`src/rtl/div_pkg.sv`:
```
// Shared types and helpers for the sequential restoring divider.
// Holds the FSM state encoding, the default width and the operand magnitude helper.
package div_pkg;

    localparam int DIV_W = 32;

    typedef enum logic [1:0] {
        IDLE,
        RUN,
        FIN,
        DONE
    } div_state_t;

    // Magnitude of a two's-complement value when sgn is set; raw value otherwise.
    // -2^31 maps onto itself, which reads correctly as unsigned 2^31.
    function automatic logic [DIV_W-1:0] abs_val(input logic [DIV_W-1:0] x, input logic sgn);
        return (sgn && x[DIV_W-1]) ? -x : x;
    endfunction

endpackage

```
`src/rtl/div_step.sv`:
```
// One radix-2 restoring iteration: shift in a dividend bit, trial-subtract the divisor.
// Purely combinational; the caller registers rem_next and collects qbit.
module div_step
    import div_pkg::*;
#(
    parameter int WIDTH = DIV_W
) (
    input  logic [WIDTH-1:0] rem,
    input  logic             dbit,
    input  logic [WIDTH-1:0] divisor,
    output logic [WIDTH-1:0] rem_next,
    output logic             qbit
);

    logic [WIDTH:0] shifted;
    logic [WIDTH:0] diff;

    // The extra bit keeps the shifted partial remainder exact before the compare.
    assign shifted  = {rem, dbit};
    assign diff     = shifted - {1'b0, divisor};
    assign qbit     = (shifted >= {1'b0, divisor});
    // Whichever branch is taken, the result is below the divisor and fits in WIDTH bits.
    assign rem_next = WIDTH'(qbit ? diff : shifted);

endmodule

```
`src/rtl/div.sv`:
```
// Sequential WIDTH-bit divider with DIV/DIVU semantics; one quotient bit per clock.
// Operands are captured on the first edge after reset release; a new division needs a new reset.
module div
    import div_pkg::*;
#(
    parameter int WIDTH = DIV_W
) (
    input  logic             clk,
    input  logic             rst,
    input  logic [WIDTH-1:0] a,
    input  logic [WIDTH-1:0] b,
    input  logic             signdiv,
    output logic [WIDTH-1:0] q,
    output logic [WIDTH-1:0] r,
    output logic             done
);

    localparam int CNT_W = $clog2(WIDTH) + 1;

    div_state_t       state_reg;
    div_state_t       state_next;
    logic [CNT_W-1:0] count_reg;
    logic [WIDTH-1:0] rem_reg;
    logic [WIDTH-1:0] dvd_reg;
    logic [WIDTH-1:0] dvs_reg;
    logic             negq_reg;
    logic             negr_reg;
    logic             divz_reg;
    logic [WIDTH-1:0] step_rem;
    logic             step_qbit;
    logic             last_iter;

    assign last_iter = (count_reg == CNT_W'(WIDTH - 1));

    div_step #(.WIDTH(WIDTH)) u_step (
        .rem      (rem_reg),
        .dbit     (dvd_reg[WIDTH-1]),
        .divisor  (dvs_reg),
        .rem_next (step_rem),
        .qbit     (step_qbit)
    );

    always_ff @(posedge clk or negedge rst) begin
        if (!rst) begin
            state_reg <= IDLE;
        end else begin
            state_reg <= state_next;
        end
    end

    always_comb begin
        state_next = state_reg;
        case (state_reg)
            IDLE:    state_next = RUN;
            RUN:     state_next = last_iter ? FIN : RUN;
            FIN:     state_next = DONE;
            DONE:    state_next = DONE;
            default: state_next = IDLE;
        endcase
    end

    // dvd_reg doubles as the quotient: dividend bits shift out the top as quotient bits enter below.
    always_ff @(posedge clk or negedge rst) begin
        if (!rst) begin
            count_reg <= '0;
            rem_reg   <= '0;
            dvd_reg   <= '0;
            dvs_reg   <= '0;
            negq_reg  <= 1'b0;
            negr_reg  <= 1'b0;
            divz_reg  <= 1'b0;
            q         <= '0;
            r         <= '0;
            done      <= 1'b0;
        end else begin
            case (state_reg)
                IDLE: begin
                    dvd_reg   <= abs_val(a, signdiv);
                    dvs_reg   <= abs_val(b, signdiv);
                    negq_reg  <= signdiv & (a[WIDTH-1] ^ b[WIDTH-1]);
                    negr_reg  <= signdiv & a[WIDTH-1];
                    divz_reg  <= (b == '0);
                    rem_reg   <= '0;
                    count_reg <= '0;
                end
                RUN: begin
                    rem_reg   <= step_rem;
                    dvd_reg   <= {dvd_reg[WIDTH-2:0], step_qbit};
                    count_reg <= count_reg + 1'b1;
                end
                FIN: begin
                    // Divide by zero yields all ones regardless of sign; r = -|a| already equals a.
                    q    <= divz_reg ? '1 : (negq_reg ? -dvd_reg : dvd_reg);
                    r    <= negr_reg ? -rem_reg : rem_reg;
                    done <= 1'b1;
                end
                default: ;
            endcase
        end
    end

endmodule

```
`config.mk`:
```
export PLATFORM = asap7
export DESIGN_NAME = div
export DESIGN_NICKNAME = d
export VERILOG_FILES = /design/src/rtl/div_pkg.sv /design/src/rtl/div_step.sv /design/src/rtl/div.sv
export SDC_FILE = /design/constraint.sdc
export NUM_CORES = 1
export LEC_CHECK = 0
export BUFFER_PORTS_ARGS = -buffer_cell BUFx3_ASAP7_75t_R
export CORE_ASPECT_RATIO = 1.4
export CORE_MARGIN = 2
export CORE_UTILIZATION = 40
export CORNER = BC
export DETAILED_ROUTE_END_ITERATION = 10
export GPL_ROUTABILITY_DRIVEN = 0
export GPL_TIMING_DRIVEN = 1
export PLACE_DENSITY = 0.65
export SETUP_SLACK_MARGIN = 30.0
export SLEW_MARGIN = 0
export SYNTH_ARGS = -nofsm -noshare
export SYNTH_HDL_FRONTEND = slang
export SYNTH_SLANG_ARGS = --single-unit
```
`constraint.sdc`:
```
# times in ps, capacitances in fF
create_clock -name clk -period 426 [get_ports clk]
set_input_delay 42.6 -clock clk [delete_from_list [all_inputs] [get_ports clk]]
set_output_delay 42.6 -clock clk [all_outputs]
set_load 1 [all_outputs]
```
==> impl_metrics.toml, run 1 <==
[routing]
viasPerCell = 7.50
detailroute.wirelength.m3_microns = 2490
drc = 0
wl_m4_microns = 316
drtAntennaViolNets = 0
first_drt_iteration_drcs = 315
route.layer.m2.wl_microns = 1770
via_count = 14500
totalWireLength_microns = 4690
route.detailed.wl_per_inst_microns = 2.43
detailedRoute.firstPassIterationCount = 4

[critical_path]
critPathMostFrequentCell = "AND5x1_ASAP7_75t_R"
critical_path.cell_chain = "XNOR2x2 > AND4x1 > AND5x1 > AND5x1 > OR3x1 > AOI211x1 > NAND2x1 > BUFx6f > AND5x1 > OR3x1"
crit_arrival_ps = 402
worstReg2RegStart = "dvs_reg[10]$_DFFE_PN0P_"
r2r_slack_ps = 68
timing.rr.end = "rem_reg[24]$_DFFE_PN0P_"
crit_path_max_fanout = 32
cp_slowest_cell = "DFFASRHQNx1_ASAP7_75t_R"
critPathMaxStageDelay_ps = 63
worst_ep_required_time_ps = 471
reg2reg_depth = 10
critical_path.endpoint_type = "register"
category_of_the_critical_setup_timing_path = "register to register"
critPathLaunchType = "register"

[grt]
grt_util_all_layers = 0.0798
grt_pass1_wl_microns = 7210
number_of_global_route_vias_before_repair = 13100
globalRoute.totalOverflow = 0
grt_start_max_net_pins = 68

[clock_network]
clkSinkCount = 172
cts_root_buffer = "BUFx8_ASAP7_75t_R"
cts_inserted_buffers = 17
worst_skew_pair.late_latency_ps = 65
cts_setup_buffers = 0
clkSlewWorstSetupHoldPaths_ps = 12
post_cts.resized_instances = 0
htree_levels = 4
clock_tree.buffer_depth = 2
tritoncts = "done"

[yosys]
netlist_area_sq_um = 199
seq_area_frac_synth = 0.328
synth_cell_type_count = 38
postSynthRegisterBits = 172
synth_area_per_cell_sq_um = 0.135
netlist_instances = 1469
synth-warning-count = 1

[cells_and_area]
syn_to_final_growth_pct = 15.0
post_route_cells_drive_above_1_share = 0.377
finish.net_count = 1789
num_antenna_cells = 0
nFillCells = 2529
post_layout_nonfiller_instances = 1928
final_util = 0.466

[sta]
tns_ps = 0
finalWorstPathRequiredPeriod_ps = 358
rsz0062_at_grt = "no"
slew_violations = 0
timing.final.setup_violations = 0
fmaxAchievable_mhz = 2800
worst_slew_margin_rel = 0.429
finalHoldViolations = 0
worst_margin_pin_slew_ps = 183
fin_crit_sh = 0.840
finalClockSkew_ps = 9.46

[run_status]
result_of_the_run = "finished clean"

[placement]
port_buffers = 131
number_of_placed_instances_taps_included = 1891
dp_hpwl_microns = 3560

[floorplan]
start_util = 0.405
core_area_sq_um = 491
width_of_the_die_microns = 22.8
core.rowCount = 97
dieHeight_microns = 30.4
floorplan.io_pins = 132
die_area_sq_um = 693

[run]
max_cap_violations = 0

[min_path]
hold_path.class = "input pin to async pin"

[power]
vdd_drop_max_mv = 5.69
total_leakage_power_uw = 0.130
power.density_nw_per_um2 = 16000
## worst max path at each step
stage / from / end / slack, ps / cells after the start
floorplan: b[4] / dvs_reg[29]$_DFFE_PN0P_ / 89 / 10
global placement: b[3] / dvs_reg[30]$_DFFE_PN0P_ / 56 / 10
detailed placement: b[3] / dvs_reg[30]$_DFFE_PN0P_ / 55 / 10
CTS: dvs_reg[10]$_DFFE_PN0P_ / rem_reg[0]$_DFFE_PN0P_ / 75 / 10
global route: dvs_reg[10]$_DFFE_PN0P_ / rem_reg[24]$_DFFE_PN0P_ / 65 / 10
finish: dvs_reg[10]$_DFFE_PN0P_ / rem_reg[24]$_DFFE_PN0P_ / 68 / 10
## cell usage in the layout (no fill, tap or decap), types with 5 or more instances in the layout
master and instances:
DFFASRHQNx1_ASAP7_75t_R 172, TIEHIx1_ASAP7_75t_R 172, AO21x1_ASAP7_75t_R 142, BUFx3_ASAP7_75t_R 142, INVx1_ASAP7_75t_R 135, XNOR2x2_ASAP7_75t_R 134, AND2x2_ASAP7_75t_R 111, OA21x2_ASAP7_75t_R 89
NAND2x1_ASAP7_75t_R 82, AND3x1_ASAP7_75t_R 80, OR3x1_ASAP7_75t_R 58, XOR2x2_ASAP7_75t_R 35, OA211x2_ASAP7_75t_R 33, OR2x2_ASAP7_75t_R 28, AND4x1_ASAP7_75t_R 28, AOI22x1_ASAP7_75t_R 28
OAI21x1_ASAP7_75t_R 26, AO221x1_ASAP7_75t_R 25, AOI21x1_ASAP7_75t_R 24, AO22x1_ASAP7_75t_R 20, BUFx16f_ASAP7_75t_R 16, AO32x1_ASAP7_75t_R 15, NOR2x1_ASAP7_75t_R 13, OA31x2_ASAP7_75t_R 13
OR4x1_ASAP7_75t_R 12, OAI22x1_ASAP7_75t_R 12, MAJx2_ASAP7_75t_R 11, AND5x1_ASAP7_75t_R 11, AOI211x1_ASAP7_75t_R 9, OR5x1_ASAP7_75t_R 8, BUFx2_ASAP7_75t_R 5, BUFx6f_ASAP7_75t_R 5
## metal layers
layer | track usage | vias to the layer above | part of all wire
M1 | - | 5468 | -
M2 | 0.174 | 8142 | 0.38
M3 | 0.177 | 746 | 0.53
M4 | 0.0159 | 96 | 0.067
M5 | 0.0173 | 0 | 0.022
M6 | 0 | 0 | 0
M7 | 0 | - | 0
## cells by family (layout without fill, tap and decap cells)
kind of cell | after synthesis | count (layout) | share of synthesized area
xor gates and xnor gates | 170 | 170 | 0.137
adders and majority gates | 12 | 12 | 0.00829
DFF | 172 | 172 | 0.328
AOI/OAI and AO/OA | 446 | 446 | 0.260
other | 1 | 172 | 0.000220
buffers and inverters | 226 | 320 | 0.0630
and+or+nand+nor | 442 | 442 | 0.203
## synthesized netlist by cell type (all sizes together)
cell type,n,area (sq um)
DFFASRHQN,172,65.2
AO21,142,12.4
INV,136,5.95
XNOR2,134,21.5
AND2,111,9.71
BUF,90,6.58
OA21,89,9.08
NAND2,84,7.35
AND3,80,7.00
OR3,58,5.07
XOR2,36,5.79
OA211,33,3.85
AND4,28,2.86
AOI22,28,4.08
OR2,28,2.45
OAI21,26,3.03
AO221,25,3.65
AOI21,24,2.80
AO22,20,2.62
AO32,15,1.75
OR4,14,1.46
NOR2,13,1.14
OA31,13,2.84
OAI22,12,1.75
AND5,11,1.28
MAJ,11,1.44
AOI211,9,1.57
OR5,8,0.933
AO211,4,0.933
AO31,4,0.933
NOR3,4,0.642
NAND3,3,0.481
OA22,2,0.292
FA,1,0.204
TIEHI,1,0.0437
## stage by stage
stage | power (uW) | hold slack (ps) | setup WS, ps | instance area (sq um)
after floorplan | 2570 | 25.7 | 89.1 | 206
after global placement | 2910 | 38.4 | 56.5 | 219
after detailed placement | 2930 | 38.6 | 55.1 | 219
after CTS | 3660 | 2.09 | 75.0 | 229
after global routing | 3770 | 1.11 | 64.8 | 229
final | 3650 | 1.19 | 68.3 | 229
## report_power, final
group | switching (uW) | internal (uW) | leakage, uW | total [uW]
registers | 204 | 764 | 0.0197 | 968
clock network | 333 | 400 | 0.00716 | 732
logic | 870 | 1080 | 0.103 | 1950
## layout make-up
class | count | area [sq um] | area share
clock inverter | 15 | 4.36 | 0.0191
timing repair buffer | 152 | 13.5 | 0.0591
sequential | 172 | 65.2 | 0.285
tap | 194 | 5.66 | 0.0248
clock buffer | 17 | 5.31 | 0.0232
multi-input combinational | 1070 | 121 | 0.530
tie | 172 | 7.52 | 0.0329
inverter | 136 | 5.96 | 0.0261
## what timing repair did
action                     in CTS  in global routing
hold endpoints to repair       13                  0
setup endpoints to repair       0                  0
hold buffers                    5                  0
## worst max-delay path, delay by kind of cell, from the launching register on
family / cells / cell delay (ps)
compound gates: 1 / 25
xor+xnor: 1 / 31
buf+inv: 1 / 29
flops: 1 / 63
simple gates: 7 / 185
Power figures use the tool's default switching activity.
==> inputs of run 2 (changes only) <==
--- a/config.mk
+++ b/config.mk
@@ -5,6 +5,7 @@
 export SDC_FILE = /design/constraint.sdc
 export NUM_CORES = 1
 export LEC_CHECK = 0
+export ABC_AREA = 1
 export BUFFER_PORTS_ARGS = -buffer_cell BUFx3_ASAP7_75t_R
 export CORE_ASPECT_RATIO = 1.4
 export CORE_MARGIN = 2
@@ -13,7 +14,7 @@
 export DETAILED_ROUTE_END_ITERATION = 10
 export GPL_ROUTABILITY_DRIVEN = 0
 export GPL_TIMING_DRIVEN = 1
-export PLACE_DENSITY = 0.65
+export PLACE_DENSITY = 0.67
 export SETUP_SLACK_MARGIN = 30.0
 export SLEW_MARGIN = 0
 export SYNTH_ARGS = -nofsm -noshare
==> constraint.sdc (replaced) <==
# times in ps, capacitances in fF
create_clock -name clk -period 310 [get_ports clk]
set_input_delay 31 -clock clk [delete_from_list [all_inputs] [get_ports clk]]
set_output_delay 31 -clock clk [all_outputs]
set_load 1 [all_outputs]
==> impl_metrics.toml, run 2 <==
[run_status]
result_of_the_run = "finished clean"

[floorplan]
dieHeight_microns = 31.1
start_util = 0.408
floorplan.io_pins = 132
core_area_sq_um = 515
width_of_the_die_microns = 23.4
die_area_sq_um = 728
core.rowCount = 99

[yosys]
seq_area_frac_synth = 0.310
ys_top_cells_by_count = "268 x INVx1_ASAP7_75t_R, 218 x NOR2x1_ASAP7_75t_R, 172 x DFFASRHQNx1_ASAP7_75t_R, 156 x OAI21x1_ASAP7_75t_R, 149 x NAND2x1_ASAP7_75t_R"
synth-warning-count = 1
netlist_instances = 1685
synth_area_per_cell_sq_um = 0.125
post_synthesis_share_of_cell_area_spent_on_xor_and_xnor_gates = 0.112
postSynthRegisterBits = 172
synth_adder_area_share = 0.00347
synth_largest_area_cell = "DFFASRHQNx1_ASAP7_75t_R"
synth_cell_type_count = 42
post_synth_and_or_nand_nor_area_fraction = 0.249
yosysMostFrequentCell = "INVx1_ASAP7_75t_R"
asyncSetResetFlopFracSynth = 1.00
fraction_of_the_mapped_netlist_area_in_compound_gates = 0.242
synth_top_flop_cell = "DFFASRHQNx1_ASAP7_75t_R"
yosys.area.top_type_share = 0.310
netlist_area_sq_um = 210
synthTopCellsByArea = "DFFASRHQNx1_ASAP7_75t_R 31%, NOR2x1_ASAP7_75t_R 9.1%, OAI21x1_ASAP7_75t_R 8.7%"
largest_family_of_logic_cells_by_synthesized_area = "simple AND/OR/NAND/NOR gates"

[placement]
dp_hpwl_microns = 3940
number_of_placed_instances_taps_included = 2155
port_buffers = 131
pre_cts_ws_ps = 29.3

[clock_network]
clock_tree.buffer_depth = 2
clkSlewWorstSetupHoldPaths_ps = 14
htree_levels = 4
worst_skew_pair.late_latency_ps = 63
tritoncts = "done"
cts_root_buffer = "BUFx8_ASAP7_75t_R"
clkSinkCount = 172
cts_inserted_buffers = 17

[grt]
number_of_global_route_vias_before_repair = 14300
globalRoute.totalOverflow = 0
grt_pass1_wl_microns = 7570
grt_start_max_net_pins = 69
grt_util_all_layers = 0.0804

[sta]
rsz0062_at_grt = "yes"
worst_margin_pin_slew_ps = 161
finalHoldViolations = 0
fin_crit_sh = 0.902
worst_slew_margin_rel = 0.497
tns_ps = 0
setup_slack_ps = 30.5
fmaxAchievable_mhz = 3580
slew_violations = 0
finalClockSkew_ps = 6.38
timing.final.setup_violations = 0
finalWorstPathRequiredPeriod_ps = 279
hold_ws_ps = 1.72

[power]
post-layout-total-power_uw = 5700
total_leakage_power_uw = 0.141
vdd_drop_max_mv = 8.44
power.density_nw_per_um2 = 22900

[critical_path]
timing.rr.end = "rem_reg[26]$_DFFE_PN0P_"
critPathLaunchType = "register"
critPathMaxStageDelay_ps = 55
worst_ep_required_time_ps = 355
critical_path.cell_chain = "XNOR2x1 > NAND2x2 > NOR2x2 > NAND2x1 > INVx2 > NAND2x2 > NOR2x2 > INVx3 > NAND2x2 > AOI21x1 > BUFx10 > NOR2x1 > OAI21x1"
reg2reg_depth = 13
cp_slowest_cell = "DFFASRHQNx1_ASAP7_75t_R"
category_of_the_critical_setup_timing_path = "register to register"
crit_arrival_ps = 325
crit_path_max_fanout = 22
worstReg2RegStart = "dvs_reg[19]$_DFFE_PN0P_"
critPathMostFrequentCell = "NAND2x2_ASAP7_75t_R"
critical_path.endpoint_type = "register"
r2r_slack_ps = 31

[routing]
drc = 0
first_drt_iteration_drcs = 151
detailedRoute.firstPassIterationCount = 4
detailroute.wirelength.m3_microns = 2700
route.layer.m2.wl_microns = 1710
wl_m4_microns = 335
route.detailed.wl_per_inst_microns = 2.14
via_count = 15200
totalWireLength_microns = 4900
viasPerCell = 6.64
drtAntennaViolNets = 0

[cells_and_area]
layout_commonest_cell = "INVx1_ASAP7_75t_R"
num_antenna_cells = 0
post_layout_nonfiller_instances = 2288
finish.net_count = 2145
syn_to_final_growth_pct = 18.6
post_route_cells_drive_above_1_share = 0.285
mostFrequentLayoutCells = "265 x INVx1_ASAP7_75t_R, 214 x NOR2x1_ASAP7_75t_R, 193 x BUFx3_ASAP7_75t_R, 172 x DFFASRHQNx1_ASAP7_75t_R, 172 x TIEHIx1_ASAP7_75t_R"

[run]
max_cap_violations = 0

[min_path]
holdPathEnd = "dvd_reg[5]$_DFFE_PN0P_"
hold_depth = 3
min-delay-start = "a[5]"
hold_path.class = "input pin to register"
==> run 2: cell count changes after synthesis, sizes merged, moves of 31 or more <==
cell   previous run  this run
XNOR2           134        45
OR3              58         1
NOR2             13       225
INV             136       277
AOI21            24        76
OAI21            26       156
NAND2            84       157
OA211            33         1
OA21             89        43
XOR2             36       101
AND2            111        60
AND3             80        49
==> run 2: final cells by class <==
| class | count | area, sq um |
|---|---|---|
| multi-input cells | 1173 | 128 |
| clock buffers | 20 | 5.85 |
| repair buffers | 264 | 23.0 |
| fillers | 2698 | 266 |
| flip-flops and latches | 172 | 65.2 |
| clock inverters | 12 | 1.84 |
| well taps | 198 | 5.77 |
| tie cells | 172 | 7.52 |
| inverters | 277 | 12.3 |
==> run 2: metal layers <==
layer / vias up / share of wire / GRT usage
M7: - / 0 / 0
M6: 0 / 0 / 0
M5: 0 / 0.033 / 0.0212
M4: 100 / 0.068 / 0.0158
M3: 629 / 0.55 / 0.186
M2: 8463 / 0.35 / 0.163
M1: 5997 / - / -
==> run 2: timing repair <==
| action | 4_1_cts | 5_1_grt |
|---|---|---|
| pin swaps | 1 | 7 |
| setup buffers | 17 | 23 |
| endpoints found under the setup margin | 16 | 28 |
| gates resized for setup | 0 | 10 |
| hold buffers | 60 | 1 |
| hold endpoints to repair | 84 | 1 |
==> run 2: cell families after synthesis <==
family	count (synthesis)
AOI/OAI and AO/OA	462
xor gates and xnor gates	146
adders and majority gates	5
buffers and inverters	339
DFF	172
other	1
and+or+nand+nor	560
==> run 2: worst max-delay path, delay by kind of cell (launching register included) <==
| family | cells | cell delay, ps |
|---|---|---|
| buffers and inverters | 3 | 43 |
| xor gates and xnor gates | 1 | 30 |
| and+or+nand+nor | 7 | 94 |
| AOI/OAI and AO/OA | 2 | 23 |
| DFF | 1 | 55 |
==> run 2: where the power goes <==
| part | internal (uW) | total, uW | switching [uW] |
|---|---|---|---|
| combinational | 1580 | 3400 | 1810 |
| sequential | 1090 | 1340 | 248 |
| clock | 568 | 971 | 403 |
==> run 2: metrics by stage <==
stage / utilization / instance area (sq um)
global placement: 0.452 / 233
global route: 0.484 / 249
finish: 0.484 / 249
detailed placement: 0.452 / 233
floorplan: - / 218
CTS: 0.479 / 247
==> run 2: how the worst max path moves through the flow <==
stage | start | end | slack (ps) | depth (start not counted)
global route | dvs_reg[12]$_DFFE_PN0P_ | rem_reg[26]$_DFFE_PN0P_ | 27 | 12
finish | dvs_reg[19]$_DFFE_PN0P_ | rem_reg[26]$_DFFE_PN0P_ | 31 | 13
global placement | rem_reg[24]$_DFFE_PN0P_ | rem_reg[25]$_DFFE_PN0P_ | 34 | 13
CTS | rem_reg[10]$_DFFE_PN0P_ | rem_reg[26]$_DFFE_PN0P_ | 31 | 12
detailed placement | rem_reg[11]$_DFFE_PN0P_ | rem_reg[26]$_DFFE_PN0P_ | 29 | 12
floorplan | rem_reg[11]$_DFFE_PN0P_ | rem_reg[29]$_DFFE_PN0P_ | 47 | 12
==> inputs of run 3 (changes only) <==
--- a/config.mk
+++ b/config.mk
@@ -11,10 +11,12 @@
 export CORE_MARGIN = 2
 export CORE_UTILIZATION = 40
 export CORNER = BC
+export CTS_BUF_LIST = BUFx8_ASAP7_75t_R
 export DETAILED_ROUTE_END_ITERATION = 10
 export GPL_ROUTABILITY_DRIVEN = 0
 export GPL_TIMING_DRIVEN = 1
 export PLACE_DENSITY = 0.67
+export RECOVER_POWER = 100
 export SETUP_SLACK_MARGIN = 30.0
 export SLEW_MARGIN = 0
 export SYNTH_ARGS = -nofsm -noshare
==> impl_metrics.toml, run 3 (synthesis results as in run 2) <==
[clock_network]
clkSlewWorstSetupHoldPaths_ps = 16
cts_inserted_buffers = 17
tritoncts = "done"
worst_skew_pair.late_latency_ps = 52
cts_root_buffer = "BUFx8_ASAP7_75t_R"
htree_levels = 4
clkSinkCount = 172
clock_tree.buffer_depth = 2

[power]
power.density_nw_per_um2 = 21900
post-layout-total-power_uw = 5310
total_leakage_power_uw = 0.134
vdd_drop_max_mv = 6.78

[floorplan]
width_of_the_die_microns = 23.4
start_util = 0.408
core_area_sq_um = 515
dieHeight_microns = 31.1
floorplan.io_pins = 132
core.rowCount = 99
die_area_sq_um = 728

[sta]
finalClockSkew_ps = 4.21
finalHoldViolations = 0
rsz0062_at_grt = "yes"
fin_crit_sh = 0.942
tns_ps = 0
fmaxAchievable_mhz = 3430
hold_ws_ps = 3.67
timing.final.setup_violations = 0
worst_slew_margin_rel = 0.188
worst_margin_pin_slew_ps = 260
finalWorstPathRequiredPeriod_ps = 292
slew_violations = 0

[cells_and_area]
finish.net_count = 2103
syn_to_final_growth_pct = 15.1
post_route_cells_drive_above_1_share = 0.270
num_antenna_cells = 0
mostFrequentLayoutCells = "267 x INVx1_ASAP7_75t_R, 213 x NOR2x1_ASAP7_75t_R, 172 x DFFASRHQNx1_ASAP7_75t_R, 172 x TIEHIx1_ASAP7_75t_R, 156 x OAI21x1_ASAP7_75t_R"
final_util = 0.470
layout_commonest_cell = "INVx1_ASAP7_75t_R"

[routing]
route.detailed.wl_per_inst_microns = 2.17
drtAntennaViolNets = 0
drc = 0
totalWireLength_microns = 4870
first_drt_iteration_drcs = 256
via_count = 15000
detailedRoute.firstPassIterationCount = 4
viasPerCell = 6.67

[critical_path]
crit_arrival_ps = 329
worst_ep_required_time_ps = 347
critPathMaxStageDelay_ps = 54
cp_slowest_cell = "DFFASRHQNx1_ASAP7_75t_R"
critPathLaunchType = "register"
crit_path_max_fanout = 10
critical_path.endpoint_type = "register"
critPathMostFrequentCell = "AOI21x1_ASAP7_75t_R"
critical_path.cell_chain = "XNOR2x2 > AO21x1 > AO21x2 > AOI21x1 > NOR2x2 > INVx1 > NAND2x2 > AOI21x1 > BUFx2 > NOR2x1 > OAI21x1"
category_of_the_critical_setup_timing_path = "register to register"

[grt]
globalRoute.totalOverflow = 0
gr-max-usage-layer = "M3"
use_m3 = 0.182
number_of_global_route_vias_before_repair = 14000
routing_usage_on_m2 = 0.160
grt_pass1_wl_microns = 7460
grt_util_all_layers = 0.0793
groute.layer.m4.usage = 0.0185
grt_start_max_net_pins = 69

[placement]
port_buffers = 131
dp_hpwl_microns = 3940

[min_path]
hold_path.class = "input pin to register"

[run]
max_cap_violations = 0

[run_status]
result_of_the_run = "finished clean"
[run 3: area by class of cell]
class / count / area [sq um]
Tap cell: 198 / 5.77
Clock buffer: 17 / 2.97
Clock inverter: 15 / 2.00
Timing Repair Buffer: 222 / 18.5
Inverter: 277 / 12.3
Multi-Input combinational cell: 1173 / 128
Sequential cell: 172 / 65.2
Tie cell: 172 / 7.52
Fill cell: 2757 / 273
[run 3: metrics by stage]
stage / instances / setup slack (ps) / cell area, sq um
after floorplan: 1856 / 47.4 / 218
after global placement: 2155 / 33.8 / 233
after detailed placement: 2155 / 29.3 / 233
after CTS: 2215 / 29.3 / 240
after global routing: 2246 / 11.3 / 242
final: 2246 / 18.1 / 242
[run 3: path summary, 6_finish.rpt]
path / start / cells after the start / end / slack (ps)
max: rem_reg[5]$_DFFE_PN0P_ / 11 / rem_reg[7]$_DFFE_PN0P_ / 18
min in group asynchronous: rst / 2 / dvs_reg[6]$_DFFE_PN0P_ / 19
min reg2reg: q[5]$_DFFE_PN0P_ / 1 / q[5]$_DFFE_PN0P_ / 40
max reg2reg: rem_reg[5]$_DFFE_PN0P_ / 11 / rem_reg[7]$_DFFE_PN0P_ / 18
min: a[30] / 4 / dvd_reg[31]$_DFFE_PN0P_ / 4
max in group asynchronous: rst / 3 / done$_DFFE_PN0P_ / 170
[run 3: what timing repair did]
item,in CTS,in global routing
setup buffers,11,30
hold buffers,17,0
pin swaps,0,10
hold endpoints to repair,53,0
cloned,0,1
resized for setup,0,16
endpoints found under the setup margin,9,39
[run 3: layer usage]
metal	share of wire	wire length (microns)
M7	0	0
M6	0	0
M5	0.034	164
M4	0.070	342
M3	0.55	2670
M2	0.35	1690
[run 3: critical path: cells and delay by family, from the launching register on]
family | cells | cell delay [ps]
compound gates | 5 | 90
xor+xnor | 1 | 34
buf+inv | 2 | 54
flops | 1 | 54
simple gates | 3 | 39
[run 3: where the power goes]
group          internal (uW)  switching, uW  leakage, uW
Sequential              1090            251       0.0200
Clock                    280            351      0.00361
Combinational           1540           1810        0.110
